## config.mk

```make
export PLATFORM = asap7
export DESIGN_NAME = scoreboard_display
export DESIGN_NICKNAME = d
export VERILOG_FILES = /design/src/rtl/nim_display_pkg.sv /design/src/rtl/bcd_to_seg7.sv /design/src/rtl/scoreboard_display.sv
export SDC_FILE = /design/constraint.sdc
export NUM_CORES = 1
export LEC_CHECK = 0
export BUFFER_PORTS_ARGS = -buffer_cell BUFx4_ASAP7_75t_R
export CORE_ASPECT_RATIO = 0.5
export CORE_UTILIZATION = 59
export CORNER = BC
export DETAILED_ROUTE_END_ITERATION = 7
export GPL_ROUTABILITY_DRIVEN = 0
export PLACE_DENSITY = 0.81
export SLEW_MARGIN = 40
export SYNTH_ARGS = -nofsm -noshare
export SYNTH_HDL_FRONTEND = slang
export SYNTH_SLANG_ARGS = --single-unit
```

## constraint.sdc

```tcl
# times in ps, capacitances in fF
create_clock -name clk -period 315 [get_ports clk]
set_input_delay 0 -clock clk [delete_from_list [all_inputs] [get_ports clk]]
set_output_delay 0 -clock clk [all_outputs]
set_load 2 [all_outputs]
```

## src/rtl/nim_display_pkg.sv

```systemverilog
// Shared types and seven-segment encoding for the Nim scoreboard display.
// Segment patterns are active-low {g,f,e,d,c,b,a}.
package nim_display_pkg;

    typedef logic [1:0] digit_idx_t;

    localparam logic [6:0] SEG_BLANK = 7'b1111111;
    localparam logic [6:0] SEG_DASH  = 7'b0111111;

    // Non-BCD codes render as a lone middle bar so bad counter values are visible.
    function automatic logic [6:0] bcd_to_seg(input logic [3:0] bcd);
        logic [6:0] s;
        case (bcd)
            4'd0:    s = 7'b1000000;
            4'd1:    s = 7'b1111001;
            4'd2:    s = 7'b0100100;
            4'd3:    s = 7'b0110000;
            4'd4:    s = 7'b0011001;
            4'd5:    s = 7'b0010010;
            4'd6:    s = 7'b0000010;
            4'd7:    s = 7'b1111000;
            4'd8:    s = 7'b0000000;
            4'd9:    s = 7'b0010000;
            default: s = SEG_DASH;
        endcase
        return s;
    endfunction

endpackage

```

## src/rtl/bcd_to_seg7.sv

```systemverilog
// Combinational BCD to active-low seven-segment decoder with a blank override.
module bcd_to_seg7
    import nim_display_pkg::*;
(
    input  logic [3:0] bcd,
    input  logic       blank,
    output logic [6:0] seg
);

    assign seg = blank ? SEG_BLANK : bcd_to_seg(bcd);

endmodule

```

## src/rtl/scoreboard_display.sv

```systemverilog
// Four-digit multiplexed common-anode driver: frame snapshots, guard interval,
// leading-zero blanking on the tens digits and a blink mode.
module scoreboard_display
    import nim_display_pkg::*;
#(
    parameter int REFRESH_DIV = 100000,
    parameter int GUARD       = 16,
    parameter int BLINK_DIV   = 25000000,
    parameter int LZ_BLANK    = 1
) (
    input  logic       clk,
    input  logic       reset,
    input  logic [3:0] leftscoreLeft,
    input  logic [3:0] leftscoreRight,
    input  logic [3:0] rightscoreLeft,
    input  logic [3:0] rightscoreRight,
    input  logic       blink,
    output logic [3:0] an,
    output logic [6:0] seg,
    output logic       dp
);

    localparam int CW = (REFRESH_DIV > 1) ? $clog2(REFRESH_DIV) : 1;
    localparam int BW = (BLINK_DIV > 1) ? $clog2(BLINK_DIV) : 1;
    localparam logic [CW-1:0] CNT_LAST  = CW'(REFRESH_DIV - 1);
    localparam logic [CW-1:0] CNT_GUARD = CW'(GUARD);
    localparam logic [BW-1:0] BLK_LAST  = BW'(BLINK_DIV - 1);

    logic [CW-1:0]      cnt_q, cnt_d;
    digit_idx_t         idx_q, idx_d;
    logic [3:0][3:0]    snap_q, snap_d;
    logic [BW-1:0]      bcnt_q, bcnt_d;
    logic               phase_q, phase_d;
    logic [3:0]         an_q, an_d;
    logic [6:0]         seg_q, seg_d;
    logic               dp_q, dp_d;

    logic               wrap;
    logic               lit;
    logic [3:0]         cur_bcd;
    logic               cur_blank;
    logic [6:0]         dec_seg;

    assign cur_bcd   = snap_q[idx_q];
    assign cur_blank = (LZ_BLANK != 0) && idx_q[0] && (cur_bcd == 4'd0);

    bcd_to_seg7 u_dec (
        .bcd   (cur_bcd),
        .blank (cur_blank),
        .seg   (dec_seg)
    );

    always_comb begin
        wrap    = (cnt_q == CNT_LAST);
        cnt_d   = wrap ? '0 : cnt_q + CW'(1);
        idx_d   = wrap ? idx_q + 2'd1 : idx_q;
        snap_d  = snap_q;
        if (wrap && idx_q == 2'd3)
            snap_d = {leftscoreLeft, leftscoreRight, rightscoreLeft, rightscoreRight};

        bcnt_d  = '0;
        phase_d = 1'b0;
        if (blink) begin
            if (bcnt_q == BLK_LAST) begin
                bcnt_d  = '0;
                phase_d = ~phase_q;
            end else begin
                bcnt_d  = bcnt_q + BW'(1);
                phase_d = phase_q;
            end
        end

        // Dark phase uses the next phase value so the blackout lines up with the wrap.
        lit  = (cnt_q >= CNT_GUARD) && !phase_d;
        an_d  = lit ? ~(4'b0001 << idx_q) : 4'b1111;
        seg_d = lit ? dec_seg : SEG_BLANK;
        dp_d  = !(lit && idx_q == 2'd2);
    end

    always_ff @(posedge clk) begin
        if (reset) begin
            cnt_q   <= '0;
            idx_q   <= '0;
            snap_q  <= '0;
            bcnt_q  <= '0;
            phase_q <= 1'b0;
            an_q    <= 4'b1111;
            seg_q   <= SEG_BLANK;
            dp_q    <= 1'b1;
        end else begin
            cnt_q   <= cnt_d;
            idx_q   <= idx_d;
            snap_q  <= snap_d;
            bcnt_q  <= bcnt_d;
            phase_q <= phase_d;
            an_q    <= an_d;
            seg_q   <= seg_d;
            dp_q    <= dp_d;
        end
    end

    assign an  = an_q;
    assign seg = seg_q;
    assign dp  = dp_q;

endmodule
```

==> reports/results.env, run 1 <==
RESULT_OF_THE_RUN='complete, no violations'
CRITPATHKIND='flip-flop to flip-flop'
ROOT_BUFFER='BUFx4'
TIMING.CRITICAL_PATH.SLOWEST_CELL_DELAY_PS=51
CLK_LATENCY_PS=46
CAP_VIOL_MAX_COUNT=0
AREA_SHARE_OF_THE_LARGEST_CELL_TYPE_AFTER_SYNTHESIS=0.464
FINAL_MIN_PERIOD_OVER_CLOCK_PERIOD=0.803
INSERTEDDIODECOUNT=0
STD_CELL_ROWS=22
AVGROUTEDWIREPERCELL_UM=1.54
FIN_CELLS=457
DRT_ITER0_MARKERS=70
CTS_HTREE_LEVELS=3
GRT_FIRST_PASS_WIRELENGTH_UM=1230
NUMBER_OF_NETS_IN_THE_FINISHED_DESIGN=427
DRTPASS1ITERATIONS=3
RELATIVE_MAX_TRANSITION_MARGIN=0.629
WL_M3_UM=360
WORSTPATHARRIVAL_PS=292
YS_WARN_COUNT=1
SYNTHTOLAYOUTAREAGROWTH_PCT=18.5
CLK_PIN_SLEW_PS=18
CTS_SINK_COUNT=73
PART_OF_THE_YOSYS_AREA_USED_FOR_SEQUENTIAL_ELEMENTS=0.464
DIE_HEIGHT_UM=8.24
HOLD_VIOL_FINAL=0
CRITICAL_PATH_DATA_REQUIRED_TIME_PS=354
CRITICAL_PATH_BUF_INV_COUNT=0
DRIVE_ABOVE_1_SHARE=0.383
SYNTH_SEQ_CELLS=73
GRT_START_MAX_NET_PINS=27
START_KIND='flip-flop'
WORSTSETUPENDPOINTTYPE='flip-flop'
GR-TOTAL-OVERFLOW=0
FILLERINSTANCES=340
FINALMAXSLEWVIOLATIONS=0
HOLD_PATH.CLASS='input port to flip-flop'
DIE_X_UM=14.5
LAYOUT.CELLS.MOST_COMMON='DFFHQNx1'
NETLIST_TOP_CELLS_AREA='DFFHQNx1 (46%), NAND2x1 (8.6%), AND3x1 (7.6%)'
CRITICAL_PATH.MAX_FANOUT=7
CP_TOP_FAMILY='simple AND/OR/NAND/NOR gates'
POST-ROUTE-WORST-SETUP-SLACK_PS=62.2
FINAL_CELL_MIX='DFFHQNx1 (73), NAND2x1 (45), AND3x1 (40)'
FIRST_GLOBAL_VIAS=3017
NETLIST_INSTANCES=339
FINCLKSKEW_PS=3.03
SETUP_VIOL=0
DETAILROUTE.WIRELENGTH.M4_UM=39
MASTER_OF_THE_SLOWEST_INSTANCE_ON_THE_CRITICAL_PATH='DFFHQNx1'
NETLIST.TOP_CELL.BY_AREA='DFFHQNx1'
INITIAL_CORE_UTIL=0.622
FINAL_CORE_UTIL=0.737
LEAKAGEPOWER_nW=36.7
FINAL.MIN_CLOCK_PERIOD_PS=253
SETUP_TNS_PS=0
SUM_OF_ROUTED_WIRE_LENGTH_OVER_ALL_LAYERS_UM=702
CORE_UM2=73.8
TRITONCTS='done'
CLOCKBUFFERDEPTH=2
DIE-AREA_UM2=119
SYN_AREA_UM2=45.9
WORST_IR_DROP_VDD_uV=4890
MAXCLOCKFREQUENCY_MHz=3960
HPWL_AFTER_DPL_UM=503
VIAS=3149
GRT_SETUP_UNREPAIRED='false'
ASYNCSETRESETFLOPFRACSYNTH=0
ROUTED_VIA_DENSITY=6.89
NUMBER_OF_PORT_BUFFERS=30
SYNTH_AREA_PER_CELL_UM2=0.135
GRTUSAGETOTAL=0.0780
POST-CTS-SETUP-BUFFER-COUNT=0
WIRELENGTH_M2_UM=272
YS_TYPES=23
SYNTH_FLOP_CELL='DFFHQNx1'
DP_CELLS=403
PWR_DENSITY_CELL_nW_PER_UM2=12000
IOS=31
DPL_WORST_SLACK_PS=61.5
CTS.REPAIR.RESIZED=0
SYN-NUM-NETS=358
CRITICAL_PATH_CELL_BY_CELL='OR5x1, OR4x1, OR3x1, OR4x1, XOR2x2, AND2x2'
TIGHTESTPINTRANSITION_PS=119
PATH_COMMON_CELL='OR4x1'
CTS_INSERTED_BUFFERS=9
DRT_DRC_VIOLATIONS_LEFT=0
POSTROUTEANTENNANETS=0
## final cells by class
class	instances	area (µm²)	area share
clock inverter	2	0.175	0.00322
inverter	26	1.14	0.0209
clock buffer	14	1.85	0.0340
multi-input combinational	226	22.4	0.412
tap	44	1.28	0.0236
timing repair buffer	72	6.24	0.115
sequential	73	21.3	0.391
## final timing paths
check	startpoint	endpoint	slack [ps]	cells past startpoint
min	rightscoreLeft[2]	snap_q[6]	2	4
min reg2reg	cnt_q[16]	cnt_q[16]	43	1
max reg2reg	bcnt_q[0]	bcnt_q[24]	62	6
max	bcnt_q[0]	bcnt_q[24]	62	6
## where the power goes
part / internal (mW) / total, mW / switching [mW]
combinational: 0.0184 / 0.0282 / 0.00977
clock: 0.151 / 0.275 / 0.124
sequential: 0.350 / 0.352 / 0.00234
## Yosys cell counts, types with 4 or more instances
cell type	number
AO21x1	8
OAI21x1	13
DFFHQNx1	73
NOR2x1	4
OA211x2	22
XOR2x2	11
NAND2x1	45
AND4x1	4
AND2x2	13
OR3x1	23
OR4x1	9
BUFx2	12
OR5x1	6
OR2x2	18
AND3x1	40
INVx1	26
## cell families (layout without fill, tap and decap cells)
kind of cell / count (synthesis) / count (layout) / share of synthesized area
compound gates: 50 / 50 / 0.123
flops: 73 / 73 / 0.464
simple gates: 163 / 163 / 0.320
xor+xnor: 13 / 13 / 0.0454
buf+inv: 40 / 114 / 0.0477
## per-layer routing
layer,share of wire,global-route usage
M2,0.39,0.158
M6,0,0
M3,0.51,0.163
M4,0.056,0.0301
M5,0.041,0.0289
M7,0,0
## what timing repair did
item                                   CTS  global route
endpoints found under the hold margin   32             2
hold buffers                            36             2
setup endpoints to repair                0             0
## flip-flops by register name, summed over array words and instances (netlist names)
signal	flops
phase_q	1
snap_q	16
idx_q	2
cnt_q	17
seg	7
bcnt_q	25
an	4
dp	1
## per-stage QoR
step / cell area (µm²) / power [mW] / hold slack [ps]
finish: 54.4 / 0.655 / 1.84
global route: 54.4 / 0.668 / 0.336
CTS: 54.2 / 0.657 / 0.450
detailed placement: 49.6 / 0.383 / 19.4
global placement: 49.6 / 0.383 / 19.2
floorplan: 45.9 / 0.374 / -0.538
## worst register-to-register path: cells and delay by family (launching register included)
family           cells  stage delay [ps]
AND/OR/NAND/NOR      5              170
flip-flops           1               51
XOR/XNOR             1               25
(Power assumes the default switching activity.)
==> inputs of run 2 (changes only) <==
--- a/config.mk
+++ b/config.mk
@@ -5,13 +5,14 @@
 export SDC_FILE = /design/constraint.sdc
 export NUM_CORES = 1
 export LEC_CHECK = 0
+export ABC_AREA = 1
 export BUFFER_PORTS_ARGS = -buffer_cell BUFx4_ASAP7_75t_R
 export CORE_ASPECT_RATIO = 0.5
-export CORE_UTILIZATION = 59
+export CORE_UTILIZATION = 55
 export CORNER = BC
 export DETAILED_ROUTE_END_ITERATION = 7
 export GPL_ROUTABILITY_DRIVEN = 0
-export PLACE_DENSITY = 0.81
+export PLACE_DENSITY = 0.78
 export SLEW_MARGIN = 40
 export SYNTH_ARGS = -nofsm -noshare
 export SYNTH_HDL_FRONTEND = slang
==> constraint.sdc (replaced) <==
# times in ps, capacitances in fF
create_clock -name clk -period 230 [get_ports clk]
set_input_delay 0 -clock clk [delete_from_list [all_inputs] [get_ports clk]]
set_output_delay 0 -clock clk [all_outputs]
set_load 2 [all_outputs]
==> reports/results.env, run 2 <==
MAXCLOCKFREQUENCY_MHz=4490
DIE_X_UM=16.7
NETLIST.TOP_CELL.BY_AREA='DFFHQNx1'
TOP_CELLS_BY_INSTANCE_COUNT_AFTER_SYNTHESIS='DFFHQNx1 (73), INVx1 (67), NAND2x1 (61)'
WORST_R2R_STARTPOINT='idx_q[1]'
INSERTEDDIODECOUNT=0
LAYOUT.CELLS.MOST_COMMON='DFFHQNx1'
WORSTPATHARRIVAL_PS=258
YS_WARN_COUNT=1
SUM_OF_ROUTED_WIRE_LENGTH_OVER_ALL_LAYERS_UM=893
AVGROUTEDWIREPERCELL_UM=1.43
DRTPASS1ITERATIONS=4
SYNTH.MOST_COMMON_CELL='DFFHQNx1'
POSTROUTEANTENNANETS=0
INITIAL_CORE_UTIL=0.558
IOS=31
SYNTHTOLAYOUTAREAGROWTH_PCT=18.4
SETUP_TNS_PS=0
SYNTH_AREA_PER_CELL_UM2=0.128
SYN_AREA_UM2=59.8
HOLD_VIOL_FINAL=0
GRT_START_MAX_NET_PINS=27
GRTUSAGETOTAL=0.0763
GR-TOTAL-OVERFLOW=0
CAP_VIOL_MAX_COUNT=0
START_KIND='flip-flop'
FINAL_CELL_MIX='DFFHQNx1 (72), INVx1 (67), NAND2x1 (61)'
DIE-AREA_UM2=157
SYNTH_SEQ_CELLS=73
PART_OF_THE_YOSYS_AREA_USED_FOR_SEQUENTIAL_ELEMENTS=0.356
HPWL_AFTER_DPL_UM=654
R2R_SLACK_PS=8
CRITICAL_PATH_DATA_REQUIRED_TIME_PS=266
FIRST_GLOBAL_VIAS=3788
LARGEST_REG_FLOPS=25
HOLD_PATH.CLASS='input port to flip-flop'
TRITONCTS='done'
CTS_SINK_COUNT=73
DRT_DRC_VIOLATIONS_LEFT=0
POWER.TOTAL_mW=0.961
DP_CELLS=550
FIN_CELLS=623
LEAKAGEPOWER_nW=46.7
WORSTSETUPENDPOINT='seg[3]'
CRITICAL_PATH.MAX_FANOUT=7
FINAL_MIN_PERIOD_OVER_CLOCK_PERIOD=0.967
STD_CELL_ROWS=27
RESULT_OF_THE_RUN='complete, no violations'
SYNTH_FLOP_CELL='DFFHQNx1'
AREA_SHARE_OF_THE_LARGEST_CELL_TYPE_AFTER_SYNTHESIS=0.356
ASYNCSETRESETFLOPFRACSYNTH=0
FINCLKSKEW_PS=3.80
NETLIST_TOP_CELLS_AREA='DFFHQNx1 (36%), NAND2x1 (8.9%), NAND3x1 (8.9%)'
VIAS=3830
WORSTSETUPENDPOINTTYPE='flip-flop'
YS_TYPES=31
PWR_DENSITY_CELL_nW_PER_UM2=13600
HOLD-WORST-SLACK_PS=2.53
DRT_ITER0_MARKERS=47
GRT_SETUP_UNREPAIRED='false'
RELATIVE_MAX_TRANSITION_MARGIN=0.732
CTS_INSERTED_BUFFERS=9
REGISTERS.TOP_BY_FF_COUNT='bcnt_q'
DIE_HEIGHT_UM=9.37
NUMBER_OF_NETS_IN_THE_FINISHED_DESIGN=583
CORE_UM2=107
SYN-NUM-NETS=487
GRT_FIRST_PASS_WIRELENGTH_UM=1580
CLOCKBUFFERDEPTH=2
CP-STARTPOINT='idx_q[1]'
DRIVE_ABOVE_1_SHARE=0.304
TIGHTESTPINTRANSITION_PS=85.7
ROOT_BUFFER='BUFx4'
FINALMAXSLEWVIOLATIONS=0
CLK_LATENCY_PS=49
CRITPATHKIND='flip-flop to flip-flop'
NUMBER_OF_PORT_BUFFERS=30
CTS_HTREE_LEVELS=3
NETLIST_INSTANCES=468
FINAL_CORE_UTIL=0.661
FINAL.MIN_CLOCK_PERIOD_PS=222
ROUTED_VIA_DENSITY=6.15
WORST_IR_DROP_VDD_uV=3680
CLK_PIN_SLEW_PS=22
CAPTURE_INSTANCE_OF_THE_WORST_REGISTER_TO_REGISTER_PATH='seg[3]'
RR_WORST_DEPTH=6
SETUP_VIOL=0
TOP_REGS='bcnt_q x25, cnt_q x17, snap_q x16'
==> run 2: cell types whose count changed in the layout (fill, tap and decap cells not counted), sizes merged, moves of 16 or more <==
cell   before  now
NOR2        4   65
AOI21       2   38
INV        28   77
OR2        18    2
BUF        86  111
OA211      22    0
NAND2      45   69
NAND3       1   35
AND3       40   24
OR3        23    1
==> run 2: final cells by class <==
class	instances	area, µm²
multi-input cells	307	33.5
fillers	514	36.3
inverters	74	3.41
flip-flops and latches	73	21.3
clock buffers	12	1.91
repair buffers	99	8.43
well taps	54	1.57
clock inverters	4	0.642
==> run 2: how the worst min path moves through the flow <==
| stage | from | end | slack (ps) | cells past startpoint |
|---|---|---|---|---|
| global route | blink | seg[3] | 2 | 5 |
| finish | blink | seg[3] | 3 | 5 |
| floorplan | leftscoreRight[3] | snap_q[11] | 7 | 2 |
| global placement | rightscoreRight[1] | snap_q[1] | 26 | 3 |
| CTS | blink | seg[3] | 2 | 5 |
| detailed placement | leftscoreRight[3] | snap_q[11] | 26 | 3 |
==> run 2: worst max-delay path: stages (launching register included) <==
cell	delay [ps]
DFFHQNx1	60
INVx4	21
NOR2x1	19
AOI22x1	19
NAND2x2	15
OR4x2	50
NAND3x2	20
==> run 2: cells by family (layout without fill, tap and decap cells) <==
kind of cell / after synthesis / count (layout) / synth area share
buf+inv: 88 / 189 / 0.0839
flops: 73 / 73 / 0.356
compound gates: 74 / 74 / 0.137
xor+xnor: 6 / 6 / 0.0161
simple gates: 227 / 227 / 0.407
==> run 2: report_power, final <==
| group | internal (mW) | switching, mW | total [mW] | leakage [nW] |
|---|---|---|---|---|
| clock network | 0.234 | 0.198 | 0.433 | 2.04 |
| logic | 0.0270 | 0.0212 | 0.0482 | 33.1 |
| registers | 0.477 | 0.00286 | 0.480 | 11.6 |
==> run 2: layer usage <==
| metal | track usage | vias to the layer above | share of wire | routed length (µm) |
|---|---|---|---|---|
| M4 | 0.0315 | 31 | 0.063 | 56 |
| M3 | 0.159 | 110 | 0.51 | 457 |
| M1 | - | 1670 | - | - |
| M7 | 0 | - | 0 | 0 |
| M5 | 0.0226 | 0 | 0.029 | 26 |
| M6 | 0 | 0 | 0 | 0 |
| M2 | 0.157 | 2019 | 0.40 | 353 |
==> run 2: repair_timing <==
action                                  4_1_cts  5_1_grt
hold buffers                                 54        0
endpoints found under the hold margin        32        0
endpoints found under the setup margin        3       15
setup buffers                                 0        3
gates resized for setup                       1        1
==> run 2: per-stage QoR <==
step	instance area [µm²]	setup WS (ps)
after global placement	64.0	7.62
final	70.8	7.51
after detailed placement	64.0	5.52
after floorplan	59.8	27.6
after CTS	70.5	5.90
after global routing	70.8	2.31
==> inputs of run 3 (changes only) <==
--- a/config.mk
+++ b/config.mk
@@ -8,11 +8,11 @@
 export ABC_AREA = 1
 export BUFFER_PORTS_ARGS = -buffer_cell BUFx4_ASAP7_75t_R
 export CORE_ASPECT_RATIO = 0.5
-export CORE_UTILIZATION = 55
+export CORE_UTILIZATION = 50
 export CORNER = BC
 export DETAILED_ROUTE_END_ITERATION = 7
 export GPL_ROUTABILITY_DRIVEN = 0
-export PLACE_DENSITY = 0.78
+export PLACE_DENSITY = 0.72
 export SLEW_MARGIN = 40
 export SYNTH_ARGS = -nofsm -noshare
 export SYNTH_HDL_FRONTEND = slang
==> reports/results.env, run 3 (same netlist as run 2, synthesis figures left out) <==
RESULT_OF_THE_RUN='complete, no violations'
MAXCLOCKFREQUENCY_MHz=4540
INITIAL_CORE_UTIL=0.514
FILLERINSTANCES=571
POST-CTS-SETUP-BUFFER-COUNT=0
VIAS=3888
CTS_INSERTED_BUFFERS=9
START_KIND='flip-flop'
DRT_ITER0_MARKERS=63
POSTROUTEANTENNANETS=0
TRITONCTS='done'
MULTI_INPUT_AREA_UM2=33.5
RELATIVE_MAX_TRANSITION_MARGIN=0.737
PWR_DENSITY_CELL_nW_PER_UM2=12400
SYNTHTOLAYOUTAREAGROWTH_PCT=18.5
HOLD_VIOL_FINAL=0
DIE-AREA_UM2=170
LAYOUT.CELLS.MOST_COMMON='DFFHQNx1'
FINAL_CELL_MIX='DFFHQNx1 (72), BUFx2 (69), INVx1 (67)'
CRITICAL_PATH.MAX_FANOUT=14
DRTPASS1ITERATIONS=2
DIE_X_UM=17.5
CAP_VIOL_MAX_COUNT=0
AVGROUTEDWIREPERCELL_UM=1.42
NUMBER_OF_NETS_IN_THE_FINISHED_DESIGN=595
STD_CELL_ROWS=28
CLK_LATENCY_PS=47
HPWL_AFTER_DPL_UM=645
ROUTED_VIA_DENSITY=6.11
FIRST_GLOBAL_VIAS=3756
CTS_SINK_COUNT=73
HOLD-WORST-SLACK_PS=4.80
DPL_WORST_SLACK_PS=4.77
REGISTERS.TOP_BY_FF_COUNT='bcnt_q'
CLOCKBUFFERDEPTH=2
GRT_FIRST_PASS_WIRELENGTH_UM=1570
GRT_SETUP_UNREPAIRED='false'
WORSTPATHARRIVAL_PS=260
CORE_UM2=116
CLK_PIN_SLEW_PS=17
WORSTSETUPENDPOINTTYPE='flip-flop'
INSERTEDDIODECOUNT=0
LEAKAGEPOWER_nW=46.8
GR-TOTAL-OVERFLOW=0
IOS=31
DIE_HEIGHT_UM=9.73
SUM_OF_ROUTED_WIRE_LENGTH_OVER_ALL_LAYERS_UM=903
TIGHTESTPINTRANSITION_PS=84.3
LARGEST_REG_FLOPS=25
FINAL_MIN_PERIOD_OVER_CLOCK_PERIOD=0.957
SETUP_VIOL=0
NUMBER_OF_PORT_BUFFERS=30
FINAL_CELL_AREA_UM2=70.8
GRTUSAGETOTAL=0.0694
POST-ROUTE-WORST-SETUP-SLACK_PS=9.83
GRT_START_MAX_NET_PINS=27
FINAL.MIN_CLOCK_PERIOD_PS=220
CTS_HTREE_LEVELS=3
ROOT_BUFFER='BUFx4'
POST_DETAILED_PLACEMENT_CELL_AREA_UM2=64.0
TOP_REGS='bcnt_q x25, cnt_q x17, snap_q x16'
FINALMAXSLEWVIOLATIONS=0
CRITICAL_PATH_DATA_REQUIRED_TIME_PS=270
CRITPATHKIND='flip-flop to flip-flop'
WORST_IR_DROP_VDD_uV=3630
FINCLKSKEW_PS=3.47
HOLD_PATH.CLASS='input port to flip-flop'
SETUP_TNS_PS=0
DRIVE_ABOVE_1_SHARE=0.317
FF_LATCH_AREA_UM2=21.3
DRT_DRC_VIOLATIONS_LEFT=0
run 3: cell count changes in the layout (fill, tap and decap cells not counted), sizes merged:
cell / previous run / this run
BUF: 111 / 125
CKINVDC: 1 / 0
INV: 77 / 75
run 3: final timing paths:
path         startpoint         to  slack (ps)  cells past startpoint
max reg2reg    cnt_q[0]  snap_q[9]          10                      9
min               blink     seg[3]           5                      5
min reg2reg   cnt_q[13]  cnt_q[13]          40                      1
max            cnt_q[0]  snap_q[9]          10                      9
run 3: through the flow:
stage | std cells | total power, mW | utilization
floorplan | 468 | 0.519 | -
global placement | 553 | 0.533 | 0.550
detailed placement | 553 | 0.533 | 0.550
CTS | 636 | 0.878 | 0.608
finish | 636 | 0.875 | 0.609
global route | 636 | 0.893 | 0.609
run 3: worst max-delay path, cell delays in order (launching register included):
cell and delay (ps):
DFFHQNx2 51, NOR2x1 17, NAND3x1 11, OR3x2 30
NOR2x2 23, BUFx6f 25, NAND3x1 9, BUFx2 17
AOI21x1 8, BUFx2 16
run 3: timing repair:
action,CTS,global route
setup endpoints to repair,1,10
resized for setup,1,3
hold buffers,68,0
endpoints found under the hold margin,32,0
run 3: final cells by class:
class | count | share of cell area
Timing Repair Buffer | 111 | 0.130
Clock buffer | 14 | 0.0239
Inverter | 74 | 0.0482
Tap cell | 56 | 0.0231
Clock inverter | 1 | 0.00103
Multi-Input combinational cell | 307 | 0.473
Sequential cell | 73 | 0.301
run 3: where the power goes:
group | leakage, nW | total, mW | internal [mW] | switching (mW)
combinational | 33.9 | 0.0472 | 0.0263 | 0.0208
clock | 1.41 | 0.346 | 0.180 | 0.166
sequential | 11.6 | 0.482 | 0.479 | 0.00289
total | 46.8 | 0.875 | 0.685 | 0.189
run 3: metal layers:
| layer | vias up | global-route usage | routed length [µm] |
|---|---|---|---|
| M6 | 0 | 0 | 0 |
| M5 | 0 | 0.0212 | 25 |
| M3 | 129 | 0.141 | 453 |
| M4 | 27 | 0.0250 | 52 |
| M7 | - | 0 | 0 |
| M1 | 1693 | - | - |
| M2 | 2039 | 0.150 | 370 |
